This design was run with a modified .lib file in place of the original IHP SG13G2 PDK's. Gate delays, capacitances and power were changed (see the excerpt below), so these are not the results of the original IHP SG13G2. The PDK's .lef, .gds and wire RC files are unchanged.

File: config.mk
export PLATFORM = ihp-sg13g2
export DESIGN_NAME = seq_ctrl_unit
export DESIGN_NICKNAME = d
export VERILOG_FILES = /design/src/rtl/seq_ctrl_unit.sv
export SDC_FILE = /design/constraint.sdc
export NUM_CORES = 1
export LEC_CHECK = 0
export BUFFER_PORTS_ARGS = -buffer_cell sg13g2_buf_4
export CORE_MARGIN = 30
export CORE_UTILIZATION = 45
export DETAILED_ROUTE_END_ITERATION = 8
export GPL_ROUTABILITY_DRIVEN = 0
export GPL_TIMING_DRIVEN = 1
export LIB_FILES = /design/modified/sg13g2_stdcell_typ_1p20V_25C.lib
export PLACE_DENSITY = 0.75
export SKIP_CTS_REPAIR_TIMING = 1
export SYNTH_ARGS = -nofsm -noshare
export SYNTH_HDL_FRONTEND = slang
export SYNTH_SLANG_ARGS = --single-unit
File: constraint.sdc
create_clock -name clk -period 3.23 [get_ports clk]
set_input_delay 0.646 -clock clk [delete_from_list [all_inputs] [get_ports clk]]
set_output_delay 0.646 -clock clk [all_outputs]
set_load 0.02 [all_outputs]
File: src/rtl/seq_ctrl_unit.sv
// Instruction sequencer for a simple accumulator CPU: walks fetch/decode/execute
// phases, drives datapath strobes, and counts retired instructions.
module seq_ctrl_unit #(
  parameter int OPC_W    = 3,
  parameter int CNT_W    = 16,
  parameter int MAX_WAIT = 15
) (
  input  logic             clk,
  input  logic             rst,
  input  logic [OPC_W-1:0] ins,
  input  logic             mem_rdy,
  input  logic             resume,
  output logic             PC_en,
  output logic             write_r,
  output logic             read_r,
  output logic             ac_ena,
  output logic             ram_ena,
  output logic             rom_ena,
  output logic             ram_write,
  output logic             ram_read,
  output logic             rom_read,
  output logic             ad_sel,
  output logic [1:0]       fetch,
  output logic             halted,
  output logic             bus_err,
  output logic             ill_op,
  output logic [CNT_W-1:0] instr_cnt
);

  localparam int WAIT_W = (MAX_WAIT > 1) ? $clog2(MAX_WAIT) : 1;
  localparam logic [WAIT_W-1:0] WAIT_LAST = WAIT_W'(MAX_WAIT - 1);

  localparam logic [2:0] OP_NOP = 3'd0;
  localparam logic [2:0] OP_LDO = 3'd1;
  localparam logic [2:0] OP_LDA = 3'd2;
  localparam logic [2:0] OP_STO = 3'd3;
  localparam logic [2:0] OP_PRE = 3'd4;
  localparam logic [2:0] OP_ADD = 3'd5;
  localparam logic [2:0] OP_LDM = 3'd6;
  localparam logic [2:0] OP_HLT = 3'd7;

  typedef enum logic [3:0] {
    S_IDLE, S_FETCH1, S_DEC, S_FETCH2, S_OPND, S_LOAD, S_ST_SETUP,
    S_STORE, S_ALU_RD, S_ALU_EX, S_LDM_EX, S_HALT, S_ERR
  } state_t;

  typedef struct packed {
    logic       pc_en;
    logic       write_r;
    logic       read_r;
    logic       ac_ena;
    logic       ram_ena;
    logic       rom_ena;
    logic       ram_write;
    logic       ram_read;
    logic       rom_read;
    logic       ad_sel;
    logic [1:0] fetch;
    logic       halted;
    logic       ill_op;
  } out_t;

  function automatic logic is_illegal(input logic [OPC_W-1:0] op);
    return (op >> 3) != '0;
  endfunction

  function automatic out_t decode(input state_t s, input logic [OPC_W-1:0] op);
    out_t o;
    o = '0;
    case (s)
      S_FETCH1, S_FETCH2: begin
        o.rom_ena  = 1'b1;
        o.rom_read = 1'b1;
        o.fetch    = 2'b01;
      end
      S_DEC: begin
        o.pc_en  = 1'b1;
        o.ill_op = is_illegal(op);
      end
      S_OPND: o.pc_en = 1'b1;
      S_LOAD: begin
        o.write_r = 1'b1;
        o.ad_sel  = 1'b1;
        if (op[2:0] == OP_LDO) begin
          o.rom_ena  = 1'b1;
          o.rom_read = 1'b1;
        end else if (op[2:0] == OP_LDA) begin
          o.ram_ena  = 1'b1;
          o.ram_read = 1'b1;
        end
      end
      S_ST_SETUP, S_ALU_RD: begin
        o.read_r = 1'b1;
        o.fetch  = 2'b01;
      end
      S_STORE: begin
        o.ram_ena   = 1'b1;
        o.ram_write = 1'b1;
        o.ad_sel    = 1'b1;
        o.fetch     = 2'b10;
      end
      S_ALU_EX: begin
        o.ac_ena = 1'b1;
        o.fetch  = 2'b01;
      end
      S_LDM_EX: begin
        o.write_r = 1'b1;
        o.ac_ena  = 1'b1;
      end
      S_HALT:  o.halted = 1'b1;
      default: o = '0;
    endcase
    return o;
  endfunction

  state_t             r_state;
  logic [OPC_W-1:0]   r_op_q;
  logic [WAIT_W-1:0]  r_wait;
  logic [CNT_W-1:0]   r_cnt;
  logic               r_bus_err;
  out_t               r_out;

  state_t             w_nxt_state;
  logic [OPC_W-1:0]   w_nxt_op;
  logic               w_in_wait;
  logic               w_timeout;
  logic               w_retire;

  assign w_in_wait = (r_state == S_FETCH1) || (r_state == S_FETCH2) ||
                     (r_state == S_LOAD)   || (r_state == S_STORE);
  // mem_rdy on the last allowed cycle takes priority because it is tested first below
  assign w_timeout = w_in_wait && !mem_rdy && (r_wait == WAIT_LAST);

  always_comb begin
    w_nxt_state = r_state;
    w_nxt_op    = r_op_q;
    case (r_state)
      S_IDLE:   w_nxt_state = S_FETCH1;
      S_FETCH1: begin
        if (mem_rdy) begin
          w_nxt_state = S_DEC;
          w_nxt_op    = ins;
        end else if (w_timeout) begin
          w_nxt_state = S_ERR;
        end
      end
      S_DEC: begin
        if (is_illegal(r_op_q)) begin
          w_nxt_state = S_FETCH1;
        end else begin
          case (r_op_q[2:0])
            OP_NOP:         w_nxt_state = S_FETCH1;
            OP_HLT:         w_nxt_state = S_HALT;
            OP_PRE, OP_ADD: w_nxt_state = S_ALU_RD;
            OP_LDM:         w_nxt_state = S_LDM_EX;
            default:        w_nxt_state = S_FETCH2;
          endcase
        end
      end
      S_FETCH2: begin
        if (mem_rdy)        w_nxt_state = S_OPND;
        else if (w_timeout) w_nxt_state = S_ERR;
      end
      S_OPND:     w_nxt_state = (r_op_q[2:0] == OP_STO) ? S_ST_SETUP : S_LOAD;
      S_LOAD, S_STORE: begin
        if (mem_rdy)        w_nxt_state = S_FETCH1;
        else if (w_timeout) w_nxt_state = S_ERR;
      end
      S_ST_SETUP: w_nxt_state = S_STORE;
      S_ALU_RD:   w_nxt_state = S_ALU_EX;
      S_ALU_EX:   w_nxt_state = S_FETCH1;
      S_LDM_EX:   w_nxt_state = S_FETCH1;
      S_HALT:     if (resume) w_nxt_state = S_FETCH1;
      default:    w_nxt_state = S_ERR;
    endcase
  end

  // HALT->FETCH1 and IDLE->FETCH1 are deliberately not retirements
  assign w_retire = ((w_nxt_state == S_FETCH1) &&
                     ((r_state == S_DEC)    || (r_state == S_LOAD) ||
                      (r_state == S_STORE)  || (r_state == S_ALU_EX) ||
                      (r_state == S_LDM_EX))) ||
                    ((w_nxt_state == S_HALT) && (r_state != S_HALT));

  always_ff @(posedge clk) begin
    if (!rst) begin
      r_state   <= S_IDLE;
      r_op_q    <= '0;
      r_wait    <= '0;
      r_cnt     <= '0;
      r_bus_err <= 1'b0;
      r_out     <= '0;
    end else begin
      r_state <= w_nxt_state;
      r_op_q  <= w_nxt_op;
      if ((w_nxt_state == r_state) && w_in_wait && !mem_rdy) r_wait <= r_wait + 1'b1;
      else                                                   r_wait <= '0;
      if (w_retire && (r_cnt != '1)) r_cnt <= r_cnt + 1'b1;
      r_bus_err <= r_bus_err | (w_nxt_state == S_ERR);
      // outputs are decoded from the upcoming state so they line up with it
      r_out <= decode(w_nxt_state, w_nxt_op);
    end
  end

  assign PC_en     = r_out.pc_en;
  assign write_r   = r_out.write_r;
  assign read_r    = r_out.read_r;
  assign ac_ena    = r_out.ac_ena;
  assign ram_ena   = r_out.ram_ena;
  assign rom_ena   = r_out.rom_ena;
  assign ram_write = r_out.ram_write;
  assign ram_read  = r_out.ram_read;
  assign rom_read  = r_out.rom_read;
  assign ad_sel    = r_out.ad_sel;
  assign fetch     = r_out.fetch;
  assign halted    = r_out.halted;
  assign ill_op    = r_out.ill_op;
  assign bus_err   = r_bus_err;
  assign instr_cnt = r_cnt;

endmodule

File: ihp-sg13g2_excerpts/config.mk
# Some lines of ihp-sg13g2/config.mk
# The design's config.mk overrides what is set with ?=.
export DONT_USE_CELLS += \
sg13g2_lgcp_1 \
sg13g2_sighold \
sg13g2_slgcp_1 \
sg13g2_dfrbp_2
export IO_PLACER_V ?= Metal2
export IO_PLACER_H ?= Metal3
export CORE_MARGIN ?= 17.5
export PLACE_DENSITY ?= 0.65
export MIN_ROUTING_LAYER    ?= Metal2
export MAX_ROUTING_LAYER    ?= Metal5
File: ihp-sg13g2_excerpts/tech.lef
# Some lines of ihp-sg13g2/lef/sg13g2_tech.lef
LAYER Metal1
  TYPE ROUTING ;
  DIRECTION HORIZONTAL ;
  PITCH 0.42 ;
  WIDTH 0.16 ;
END Metal1
LAYER Metal2
  TYPE ROUTING ;
  DIRECTION VERTICAL ;
  PITCH 0.48 ;
  WIDTH 0.20 ;
END Metal2
LAYER Metal3
  TYPE ROUTING ;
  DIRECTION HORIZONTAL ;
  PITCH 0.42 ;
  WIDTH 0.20 ;
END Metal3
LAYER Metal4
  TYPE ROUTING ;
  DIRECTION VERTICAL ;
  PITCH 0.48 ;
  WIDTH 0.20 ;
END Metal4
LAYER Metal5
  TYPE ROUTING ;
  DIRECTION HORIZONTAL ;
  PITCH 0.42 ;
  WIDTH 0.20 ;
END Metal5
# Some lines of ihp-sg13g2/lef/sg13g2_stdcell.lef
SITE CoreSite
  CLASS CORE ;
  SIZE 0.48 BY 3.78 ;
END CoreSite
File: ihp-sg13g2_excerpts/setRC.tcl
# Some lines of ihp-sg13g2/setRC.tcl
# Resistance in kohm and capacitance in pF, per um of wire. Final timing uses extracted values instead.
set_layer_rc -layer Metal2 -resistance 2.53519E-03 -capacitance 1.69121E-04
set_layer_rc -layer Metal3 -resistance 1.54329E-03 -capacitance 1.82832E-04
set_layer_rc -layer Metal4 -resistance 6.31424E-04 -capacitance 1.66454E-04
set_layer_rc -layer Metal5 -resistance 6.84051E-04 -capacitance 8.57431E-05
set_wire_rc -signal -resistance 2.07259E-03 -capacitance 1.73072E-04
set_wire_rc -clock -resistance 2.48603E-03 -capacitance 1.44812E-04
File: ihp-sg13g2_excerpts/modified/cells.lib
/* modified .lib (not the original values) */
/* An excerpt, not the whole library; the values are the modified ones that the flow read. Cells:
   for some kinds of gate, the type with the most total area after synthesis. It also covers part of
   the worst setup path after synthesis. Some of that path's arcs have their delay table, with only
   the index points near the path's slews and loads. Where several tables fit an arc's edges, the
   slowest sets its delay; tables that set no delay on this path are left out. The other tables are
   samples, cut to their first index points. Everything else is left out. */
/* /design/modified/sg13g2_stdcell_typ_1p20V_25C.lib (modified) */
library (sg13g2_stdcell_typ_1p20V_25C) {
  delay_model : table_lookup;
  capacitive_load_unit (1,pf);
  leakage_power_unit : "1pW";
  time_unit : "1ns";
  voltage_unit : "1V";
  nom_voltage : 1.2;
  power_lut_template (POWER_7x7ds1) {
    variable_1 : input_transition_time;
    variable_2 : total_output_net_capacitance;
  }
  lu_table_template (TIMING_DELAY_7x7ds1) {
    variable_1 : input_net_transition;
    variable_2 : total_output_net_capacitance;
  }
  power_lut_template (passive_POWER_7x1ds1) {
    variable_1 : input_transition_time;
  }
  cell (sg13g2_a21oi_1) {
    area : 9.072;
    cell_leakage_power : 125.925;
    pin (Y) {
      direction : "output";
      function : "!((A1*A2)+B1)";
      internal_power () {
        related_pin : "B1";
        rise_power (POWER_7x7ds1) {
          index_1 ("0.0186, 0.0966, 0.174");
          index_2 ("0.001, 0.0234, 0.039");
          values ( \
            "0.00216068, 0.00259179, 0.00255202", \
            "0.00210341, 0.00235201, 0.00239829", \
            "0.00225179, 0.00227825, 0.00233558" \
          );
        }
      }
    }
    pin (A1) {
      direction : "input";
      capacitance : 0.00325503;
    }
    pin (A2) {
      direction : "input";
      capacitance : 0.00329345;
    }
    pin (B1) {
      direction : "input";
      capacitance : 0.00310855;
    }
  }
  cell (sg13g2_a221oi_1) {
    area : 14.5152;
    pin (Y) {
      direction : "output";
      function : "!((A1*A2)+(B1*B2)+C1)";
      timing () {
        related_pin : "A2";
        timing_sense : negative_unate;
        timing_type : combinational;
        when : "(A1 * B1 * !B2 * !C1)";
        cell_rise (TIMING_DELAY_7x7ds1) {
          index_1 ("0.0186, 0.0966");
          index_2 ("0.001, 0.0234");
          values ( \
            "0.0759174, 0.203699", \
            "0.0952883, 0.223874" \
          );
        }
      }
    }
    pin (A1) {
      direction : "input";
      capacitance : 0.00320387;
    }
    pin (A2) {
      direction : "input";
      capacitance : 0.00324267;
    }
    pin (B1) {
      direction : "input";
      capacitance : 0.00315849;
    }
    pin (B2) {
      direction : "input";
      capacitance : 0.00326224;
    }
    pin (C1) {
      direction : "input";
      capacitance : 0.00308437;
    }
  }
  cell (sg13g2_and2_1) {
    area : 9.072;
    cell_leakage_power : 210.543;
    pin (X) {
      direction : "output";
      function : "(A*B)";
    }
    pin (A) {
      direction : "input";
      capacitance : 0.00251713;
    }
    pin (B) {
      direction : "input";
      capacitance : 0.00251076;
    }
  }
  cell (sg13g2_and3_1) {
    area : 12.7008;
    pin (X) {
      direction : "output";
      function : "(A*B*C)";
      timing () {
        related_pin : "C";
        timing_sense : positive_unate;
        timing_type : combinational;
        cell_rise (TIMING_DELAY_7x7ds1) {
          index_1 ("0.0186, 0.0966, 0.174");
          index_2 ("0.001, 0.0234, 0.039");
          values ( \
            "0.0741355, 0.128393, 0.16015", \
            "0.09504, 0.149768, 0.181454", \
            "0.110001, 0.165779, 0.197646" \
          );
        }
      }
    }
    pin (A) {
      direction : "input";
      capacitance : 0.00251036;
    }
    pin (B) {
      direction : "input";
      capacitance : 0.00248927;
    }
    pin (C) {
      direction : "input";
      capacitance : 0.00249726;
    }
  }
  cell (sg13g2_buf_2) {
    area : 9.072;
    pin (X) {
      direction : "output";
      function : "A";
      timing () {
        related_pin : "A";
        timing_sense : positive_unate;
        timing_type : combinational;
        cell_rise (TIMING_DELAY_7x7ds1) {
          index_1 ("0.0186, 0.0966, 0.174");
          index_2 ("0.001, 0.0468");
          values ( \
            "0.0555076, 0.12494", \
            "0.0925733, 0.163076", \
            "0.116556, 0.188525" \
          );
        }
      }
    }
    pin (A) {
      direction : "input";
      capacitance : 0.00269784;
    }
  }
  cell (sg13g2_buf_4) {
    area : 14.5152;
    cell_leakage_power : 452.054;
    pin (X) {
      direction : "output";
      function : "A";
    }
    pin (A) {
      direction : "input";
      capacitance : 0.00381321;
    }
  }
  cell (sg13g2_dfrbpq_1) {
    area : 48.9888;
    cell_leakage_power : 878.088;
    pin (Q) {
      direction : "output";
      function : "IQ";
      timing () {
        related_pin : "CLK";
        timing_sense : non_unate;
        timing_type : rising_edge;
        cell_rise (TIMING_DELAY_7x7ds1) {
          index_1 ("0.0186, 0.0966");
          index_2 ("0.001, 0.0234, 0.039");
          values ( \
            "0.161001, 0.228203, 0.272818", \
            "0.199699, 0.267493, 0.312228" \
          );
        }
      }
    }
    pin (CLK) {
      direction : "input";
      capacitance : 0.00271429;
      internal_power () {
        rise_power (passive_POWER_7x1ds1) {
          index_1 ("0.0186, 0.0966");
          values ( \
            "0.0104945, 0.0101275" \
          );
        }
      }
    }
    pin (D) {
      direction : "input";
      capacitance : 0.00139123;
    }
    pin (RESET_B) {
      direction : "input";
      capacitance : 0.00498493;
    }
    ff (IQ,IQN) {
      clear : "RESET_B'";
      clocked_on : "CLK";
      next_state : "D";
    }
  }
  cell (sg13g2_inv_1) {
    area : 5.4432;
    cell_leakage_power : 83.7943;
    pin (Y) {
      direction : "output";
      function : "!(A)";
      timing () {
        related_pin : "A";
        timing_sense : negative_unate;
        timing_type : combinational;
        cell_rise (TIMING_DELAY_7x7ds1) {
          index_1 ("0.0186, 0.0966, 0.174");
          index_2 ("0.001, 0.0234, 0.039");
          values ( \
            "0.013984, 0.0577299, 0.0871332", \
            "0.0270867, 0.0866177, 0.117193", \
            "0.0336323, 0.1095, 0.143641" \
          );
        }
      }
    }
    pin (A) {
      direction : "input";
      capacitance : 0.00260938;
    }
  }
  cell (sg13g2_mux2_1) {
    area : 18.144;
    cell_leakage_power : 408.923;
    pin (X) {
      direction : "output";
      function : "(!S*A0)+(S*A1)";
      timing () {
        related_pin : "S";
        timing_sense : negative_unate;
        timing_type : combinational;
        when : "(A0 * !A1)";
        cell_fall (TIMING_DELAY_7x7ds1) {
          index_1 ("0.0186, 0.0966, 0.174");
          index_2 ("0.001, 0.0234");
          values ( \
            "0.124746, 0.184216", \
            "0.154793, 0.214197", \
            "0.173939, 0.233238" \
          );
        }
      }
    }
    pin (A0) {
      direction : "input";
      capacitance : 0.00272494;
    }
    pin (A1) {
      direction : "input";
      capacitance : 0.00282692;
    }
    pin (S) {
      direction : "input";
      capacitance : 0.0049493;
    }
  }
  cell (sg13g2_nand2_1) {
    area : 7.2576;
    cell_leakage_power : 101.557;
    pin (Y) {
      direction : "output";
      function : "!(A*B)";
    }
    pin (A) {
      direction : "input";
      capacitance : 0.00328996;
    }
    pin (B) {
      direction : "input";
      capacitance : 0.00339506;
    }
  }
  cell (sg13g2_nand3_1) {
    area : 9.072;
    pin (Y) {
      direction : "output";
      function : "!(A*B*C)";
      timing () {
        related_pin : "B";
        timing_sense : negative_unate;
        timing_type : combinational;
        cell_fall (TIMING_DELAY_7x7ds1) {
          index_1 ("0.0186, 0.0966");
          index_2 ("0.001, 0.0234");
          values ( \
            "0.0527817, 0.186757", \
            "0.0785079, 0.220834" \
          );
        }
      }
    }
    pin (A) {
      direction : "input";
      capacitance : 0.00328294;
    }
    pin (B) {
      direction : "input";
      capacitance : 0.00343082;
    }
    pin (C) {
      direction : "input";
      capacitance : 0.00339625;
    }
  }
  cell (sg13g2_nor2_1) {
    area : 7.2576;
    cell_leakage_power : 78.7773;
    pin (Y) {
      direction : "output";
      function : "!(A+B)";
    }
    pin (A) {
      direction : "input";
      capacitance : 0.00361841;
    }
    pin (B) {
      direction : "input";
      capacitance : 0.00347368;
    }
  }
  cell (sg13g2_nor2b_1) {
    area : 9.072;
    pin (Y) {
      direction : "output";
      function : "!(A+!B_N)";
      timing () {
        related_pin : "A";
        timing_sense : negative_unate;
        timing_type : combinational;
        cell_rise (TIMING_DELAY_7x7ds1) {
          index_1 ("0.0186, 0.0966, 0.174");
          index_2 ("0.001, 0.0234");
          values ( \
            "0.0211932, 0.100853", \
            "0.0349525, 0.122016", \
            "0.0423698, 0.142081" \
          );
        }
      }
    }
    pin (A) {
      direction : "input";
      capacitance : 0.00347894;
    }
    pin (B_N) {
      direction : "input";
      capacitance : 0.00269646;
    }
  }
  cell (sg13g2_o21ai_1) {
    area : 9.072;
    cell_leakage_power : 214.022;
    pin (Y) {
      direction : "output";
      function : "!((A1+A2)*B1)";
      timing () {
        related_pin : "A1";
        timing_sense : negative_unate;
        timing_type : combinational;
        cell_rise (TIMING_DELAY_7x7ds1) {
          index_1 ("0.0186, 0.0966, 0.174");
          index_2 ("0.001, 0.0234, 0.039");
          values ( \
            "0.0487943, 0.163248, 0.241618", \
            "0.0696043, 0.186903, 0.265481", \
            "0.0831353, 0.207148, 0.286013" \
          );
        }
      }
      internal_power () {
        related_pin : "B1";
        rise_power (POWER_7x7ds1) {
          index_1 ("0.0186, 0.0966");
          index_2 ("0.001, 0.0234");
          values ( \
            "0.00172614, 0.00224959", \
            "0.00156982, 0.00200902" \
          );
        }
      }
    }
    pin (A1) {
      direction : "input";
      capacitance : 0.003911;
    }
    pin (A2) {
      direction : "input";
      capacitance : 0.0038751;
    }
    pin (B1) {
      direction : "input";
      capacitance : 0.00372317;
    }
  }
  cell (sg13g2_or3_1) {
    area : 12.7008;
    cell_leakage_power : 226.777;
    pin (X) {
      direction : "output";
      function : "(A+B+C)";
      timing () {
        related_pin : "A";
        timing_sense : positive_unate;
        timing_type : combinational;
        cell_rise (TIMING_DELAY_7x7ds1) {
          index_1 ("0.0186, 0.0966");
          index_2 ("0.001, 0.0234, 0.039");
          values ( \
            "0.0406705, 0.0832841, 0.110821", \
            "0.0664285, 0.109291, 0.136803" \
          );
        }
      }
    }
    pin (A) {
      direction : "input";
      capacitance : 0.0031909;
    }
    pin (B) {
      direction : "input";
      capacitance : 0.00310898;
    }
    pin (C) {
      direction : "input";
      capacitance : 0.00295579;
    }
  }
  cell (sg13g2_tiehi) {
    area : 7.2576;
    cell_leakage_power : 108.003;
    pin (L_HI) {
      direction : "output";
      function : "1";
    }
  }
  cell (sg13g2_xor2_1) {
    area : 14.5152;
    cell_leakage_power : 280.922;
    pin (X) {
      direction : "output";
      function : "(A^B)";
      timing () {
        related_pin : "A";
        timing_sense : non_unate;
        timing_type : combinational;
        cell_rise (TIMING_DELAY_7x7ds1) {
          index_1 ("0.0186, 0.0966");
          index_2 ("0.001, 0.0234");
          values ( \
            "0.035823, 0.116307", \
            "0.0532772, 0.136498" \
          );
        }
      }
    }
    pin (A) {
      direction : "input";
      capacitance : 0.00568782;
    }
    pin (B) {
      direction : "input";
      capacitance : 0.00508425;
    }
  }
}
(results with the modified .lib)
; After elaboration in Yosys (flattened, before gate mapping)
; Cells that the tools add are included.
[totals]
reg_bits = 41
n_memories = 0
out_inout_bits = 31
input_bits = 7
latch_bits = 0
ram_bits = 0
wordCells = 107
rom_bits = 0
[op_classes]
n_eq_ne = 34
addsub = 2
shift = 0
multipliers = 0
div = 0
n_reduce_logical = 30
muxes = 23
n_lt_le_gt_ge = 0
n_bitwise = 1
[op_table]
columns = operator, count
row1 = "4-bit equality test, second input constant", 10
row2 = 4-bit one-hot mux with 9 select lines, 1
row3 = "4-bit by 3-bit equality test with 1-bit output, second input constant", 8
row4 = 4-bit 2-to-1 mux, 5
row5 = "16-bit by 1-bit adder with 16-bit output, second input constant", 1
row6 = "4-bit by 2-bit equality test with 1-bit output, second input constant", 4
row7 = "16-bit != test, second input constant", 1
row8 = 4-bit one-hot mux with 4 select lines, 1
row9 = 2-bit OR reduction, 8
row10 = "3-bit equality test, second input constant", 4
row11 = 1-bit 2-to-1 mux, 10
row12 = "4-bit by 1-bit equality test with 1-bit output, second input constant", 2
row13 = 1-bit logical OR, 8
row14 = 1-bit logical AND, 7
row15 = "3-bit by 2-bit equality test with 1-bit output, second input constant", 2
row16 = 3-bit 2-to-1 mux, 2
row17 = 5-bit OR reduction, 1
row18 = "4-bit by 1-bit adder with 4-bit output, second input constant", 1
row19 = 4-bit equality test, 1
row20 = 4-bit logical NOT, 1
row21 = "4-bit != test, second input constant", 1
row22 = 1-bit one-hot mux with 2 select lines, 2
row23 = 2-bit one-hot mux with 2 select lines, 1
row24 = 2-bit AND reduction, 2
row25 = 6 further kinds, 6

; Depth between registers and ports, before layout
[depth]
ltp_word = 13
mapped_depth = 10
depth_no_buf = 7

; Worst setup path before layout
; Ideal clock, no wire load.
[synth_path]
path_type = input-to-reg
startpoint = input resume
endpoint = register r_cnt[0] (netlist: instr_cnt[0])
setup_slack_ns = 1.706
cell_stages = 9
setup_time_ns = 0.124
arrival_time_ns = 1.400
t_required_ns = 3.106
path_buffers = 2
path_cell_list = nand3b_1 nand3_1 a221oi_1 buf_2 and3_1 a22oi_1 buf_4 nor2b_1 mux2_1
[synth_between]
elab_chain_cells = 6
elab_cells_between_ends = 8
cone_classes = eq/ne: 2 / mux: 2 / reduce/logical: 4
[synth_rtl]
columns = item, line_no
row1 = start: declaration, 12  ; input logic resume,
row2 = 4-bit 2-to-1 mux (*), 173  ; S_HALT: if (resume) w_nxt_state = S_FETCH1;
row3 = 4-bit one-hot mux with 9 select lines (*), 137  ; case (r_state)
row4 = 4-bit by 1-bit equality test with 1-bit output / 4-bit equality test (equally long branches), "179, 183"
row5 = "1-bit logical AND, on equally long branches", "179, 183"
row6 = 1-bit logical OR (*), 182  ; (r_state == S_LDM_EX))) ||
row7 = 1-bit logical AND (*), 198  ; if (w_retire && (r_cnt != '1)) r_cnt <= r_cnt + 1'b1;
row8 = end signal: assignment, 198
row9 = end: declaration, 119  ; logic [CNT_W-1:0] r_cnt;
; Mark *: on every way between the ends. The rest lies on a longest branch, timed or not.
; A chain may end at the register's enable or synchronous reset.

; Final worst setup path
[layout_path]
startpoint = input resume
endpoint = register r_cnt[11] (netlist: instr_cnt[11])
; Same word-level chain as after synthesis.

; Use of the excerpt's cells after synthesis
[synth_cells_by_type]
columns = cell, count, total_area_um2
row1 = dfrbpq_1, 40, 1959.6
row2 = a21oi_1, 31, 281.2
row3 = o21ai_1, 24, 217.7
row4 = nand2_1, 20, 145.2
row5 = or3_1, 11, 139.7
row6 = nor2_1, 18, 130.6
row7 = and2_1, 12, 108.9
row8 = nand3_1, 10, 90.7
row9 = inv_1, 16, 87.1
row10 = buf_4, 5, 72.6
row11 = and3_1, 4, 50.8
row12 = buf_2, 5, 45.4
row13 = nor2b_1, 5, 45.4
row14 = a221oi_1, 3, 43.5
row15 = mux2_1, 2, 36.3
row16 = xor2_1, 2, 29.0
row17 = tiehi, 1, 7.3
row18 = other types (13), 52, 551.5
row19 = total, 261, 4042.4

; Slew, load and delay along the worst setup path after synthesis
; Ideal clock, no wire load.
[synth_path_start]
path_type = input-to-reg
port_arrival_ns = 0.6460
[synth_arcs]
columns = cell, pins, edge_in_out, input_transition_ns, output_load_pF, cell_delay_ns, out_arrival_ns
row1 = nand3b_1, A_N->Y, rise->rise, 0.0000, 0.0036, 0.0537, 0.6997
row2 = nand3_1, B->Y, rise->fall, 0.0403, 0.0032, 0.0733, 0.7730
row3 = a221oi_1, A2->Y, fall->rise, 0.0549, 0.0027, 0.0949, 0.8679
row4 = buf_2, A->X, rise->rise, 0.0669, 0.0248, 0.1150, 0.9829
row5 = and3_1, C->X, rise->rise, 0.0620, 0.0034, 0.0917, 1.0745
row6 = a22oi_1, B1->Y, rise->fall, 0.0259, 0.0100, 0.0508, 1.1254
row7 = buf_4, A->X, fall->fall, 0.0617, 0.0293, 0.1019, 1.2272
row8 = nor2b_1, A->Y, fall->rise, 0.0378, 0.0050, 0.0391, 1.2663
row9 = mux2_1, S->X, rise->fall, 0.0379, 0.0014, 0.1332, 1.3996
[synth_capture]
arrival_time_ns = 1.3996
t_required_ns = 3.1058
setup_slack_ns = 1.7062

(results with the modified .lib)
==> results.toml <==
[status]
status = "finished clean"

[setup_path]
start_kind = "primary input"
r2r-start = "r_state[1]$_SDFF_PN0_"
cp.required_ns = 3.34
crit_arrival_ns = 1.95
criticalPathCategory = "primary input to flip-flop"
crit_path_start = "resume"
cp_max_fo = 8
cp-end-kind = "flip-flop"

[timing]
drv_fanout = 0
worst_pin_slew_ns = 0.327
period_needed_ns = 1.84
setup_viol = 0
fin_setup_tns_ns = 0
worst_slack_ns = 1.39
skew_ns = 0.00493
fin_crit_sh = 0.571
slew_viol_final = 0
max_freq_ghz = 0.542
relSlewSlack = 0.870
hold_viol = 0
rsz0062_at_grt = "no"

[min_path]
hold_path_startpoint = "bus_err$_SDFF_PN0_"
hold_path_class = "flip-flop to flip-flop"

[clocking]
cts_root_buf = "buf_4"
cts-buffers-inserted = 9
htree_levels = 3
clkSinkCount = 40
cts_buffer_depth = 2
clk_latency_ns = 0.23
clkTransAtPathRegs_ns = 0.04
cts_tree = "built"

[yosys]
synth_area_leaders = "dfrbpq_1 48%, a21oi_1 7.0%, o21ai_1 5.4%"
synth_ff_type = "dfrbpq_1"
syn_inst = 261
syn_avg_cell_area_um2 = 15.5
ys_ff_latch = 40
seq_area_frac_synth = 0.485
yosysWarnings = 1
synth_common_cells = "40 x dfrbpq_1, 31 x a21oi_1, 24 x o21ai_1"
syn_area_mm2 = 0.00404
yosysUniqueCellTypes = 30
yosysTopAreaCellShare = 0.485
synth_top_area_cell = "dfrbpq_1"
synth.most_common_cell = "dfrbpq_1"

[route]
dr.pass1.iters = 4
vias = 1978
drt_iter0_markers = 131
viasPerCell = 5.75
totalWireLength_um = 7450
drc = 0
ant_nets = 0
wl_per_cell_um = 21.7

[cells_and_area]
fillers = 516
area.growth.synth_to_final_pct = 21.9
nets = 353
diodes = 0
drive_gt1_frac = 0.134

[power]
power.density_mw_per_mm2 = 185
irDropWorstVdd_uv = 3060
leakage_uw = 0.477

[floorplanning]
die_w_um = 155
die_h_um = 155
die-area_mm2 = 0.0240
initial_core_util = 0.455
nWellTaps = 0
fp-row-count = 25
ios = 38
core_mm2 = 0.00889

[grt]
grt_pass1_wl_um = 12100
antenna_found_initial = 0
grt_pass1_vias = 1986
grt_max_degree = 9
grt.overflow.total = 0
grt.total_usage = 0.0451

[placed_design]
hpwl_um = 5990
portBuffers = 36
place_ws_ns = 1.16

[run]
drv_cap = 0
-- layout by cell type (no fill, tap or decap), drive strengths merged --
cell / instances
a21o: 2
a21oi: 31
a221oi: 3
a22oi: 2
and2: 12
and3: 4
and4: 4
buf: 61
dfrbpq: 40
inv: 16
mux2: 2
nand2: 20
nand2b: 7
nand3: 10
nand3b: 7
nand4: 6
nor2: 18
nor2b: 5
nor3: 6
nor4: 5
o21ai: 24
or2: 4
or3: 11
tiehi: 40
tielo: 1
xnor2: 1
xor2: 2
-- metal layers --
layer   wire (um)  track usage  vias to the layer above
Metal1          -            -                     1054
Metal2       4150        0.118                      900
Metal3       3210       0.0682                       24
Metal4         95            0                        0
Metal5          0            0                        -
-- critical path, cell delays in order --
cell      delay, ns
buf_4          0.07
nand3b_1       0.07
nand3_1        0.09
a221oi_1       0.29
a221oi_1       0.10
a22oi_1        0.17
buf_1          0.18
buf_1          0.19
nand3b_1       0.11
a21oi_1        0.04
-- final timing paths --
path / cells after the start / end / slack (ns)
worst max-delay path: 10 / instr_cnt[11]$_SDFFE_PN0P_ / 1.39
worst min-delay path: 2 / bus_err$_SDFF_PN0_ / 0.26
worst max register to register: 10 / instr_cnt[11]$_SDFFE_PN0P_ / 1.45
worst min register to register: 2 / bus_err$_SDFF_PN0_ / 0.26
-- kinds of logic (layout without fill, tap and decap cells) --
logic type / Yosys count / count (layout) / share of synthesized area
simple gates: 119 / 119 / 0.283
compound gates: 62 / 62 / 0.146
flops: 40 / 40 / 0.485
buf+inv: 33 / 77 / 0.0633
xor+xnor: 3 / 3 / 0.0108
other cells: 2 / 41 / 0.00359
mux: 2 / 2 / 0.00898
-- report_power, final --
part           switching (uW)  internal, uW  total (uW)
logic                    48.9          25.9        74.9
clock network             104          81.5         186
registers                6.20           647         653
total                     159           754         914
-- area by class of cell --
| class | instances | area [um^2] | share of cell area |
|---|---|---|---|
| sequential | 40 | 1960 | 0.398 |
| multi-input combinational | 186 | 1810 | 0.368 |
| timing repair buffer | 52 | 639 | 0.130 |
| tie | 41 | 298 | 0.0604 |
| clock buffer | 9 | 131 | 0.0265 |
| inverter | 16 | 87.1 | 0.0177 |
-- sequential cells by signal, summed over array words and instances (netlist names), 2 cells and up --
name / cells
instr_cnt: 16
r_state: 4
r_wait: 4
r_op_q: 3
fetch: 2
-- through the flow --
step	power [uW]	utilization	instances	hold WS, ns	instance area [um^2]
after CTS	921	0.554	344	0.269	4930
after floorplan	712	-	300	0.268	4330
after global placement	733	0.539	335	0.255	4800
after detailed placement	734	0.539	335	0.258	4800
after global routing	950	0.554	344	0.286	4930
final	914	0.554	344	0.265	4930
No activity file was read; power rests on OpenSTA's default activity.
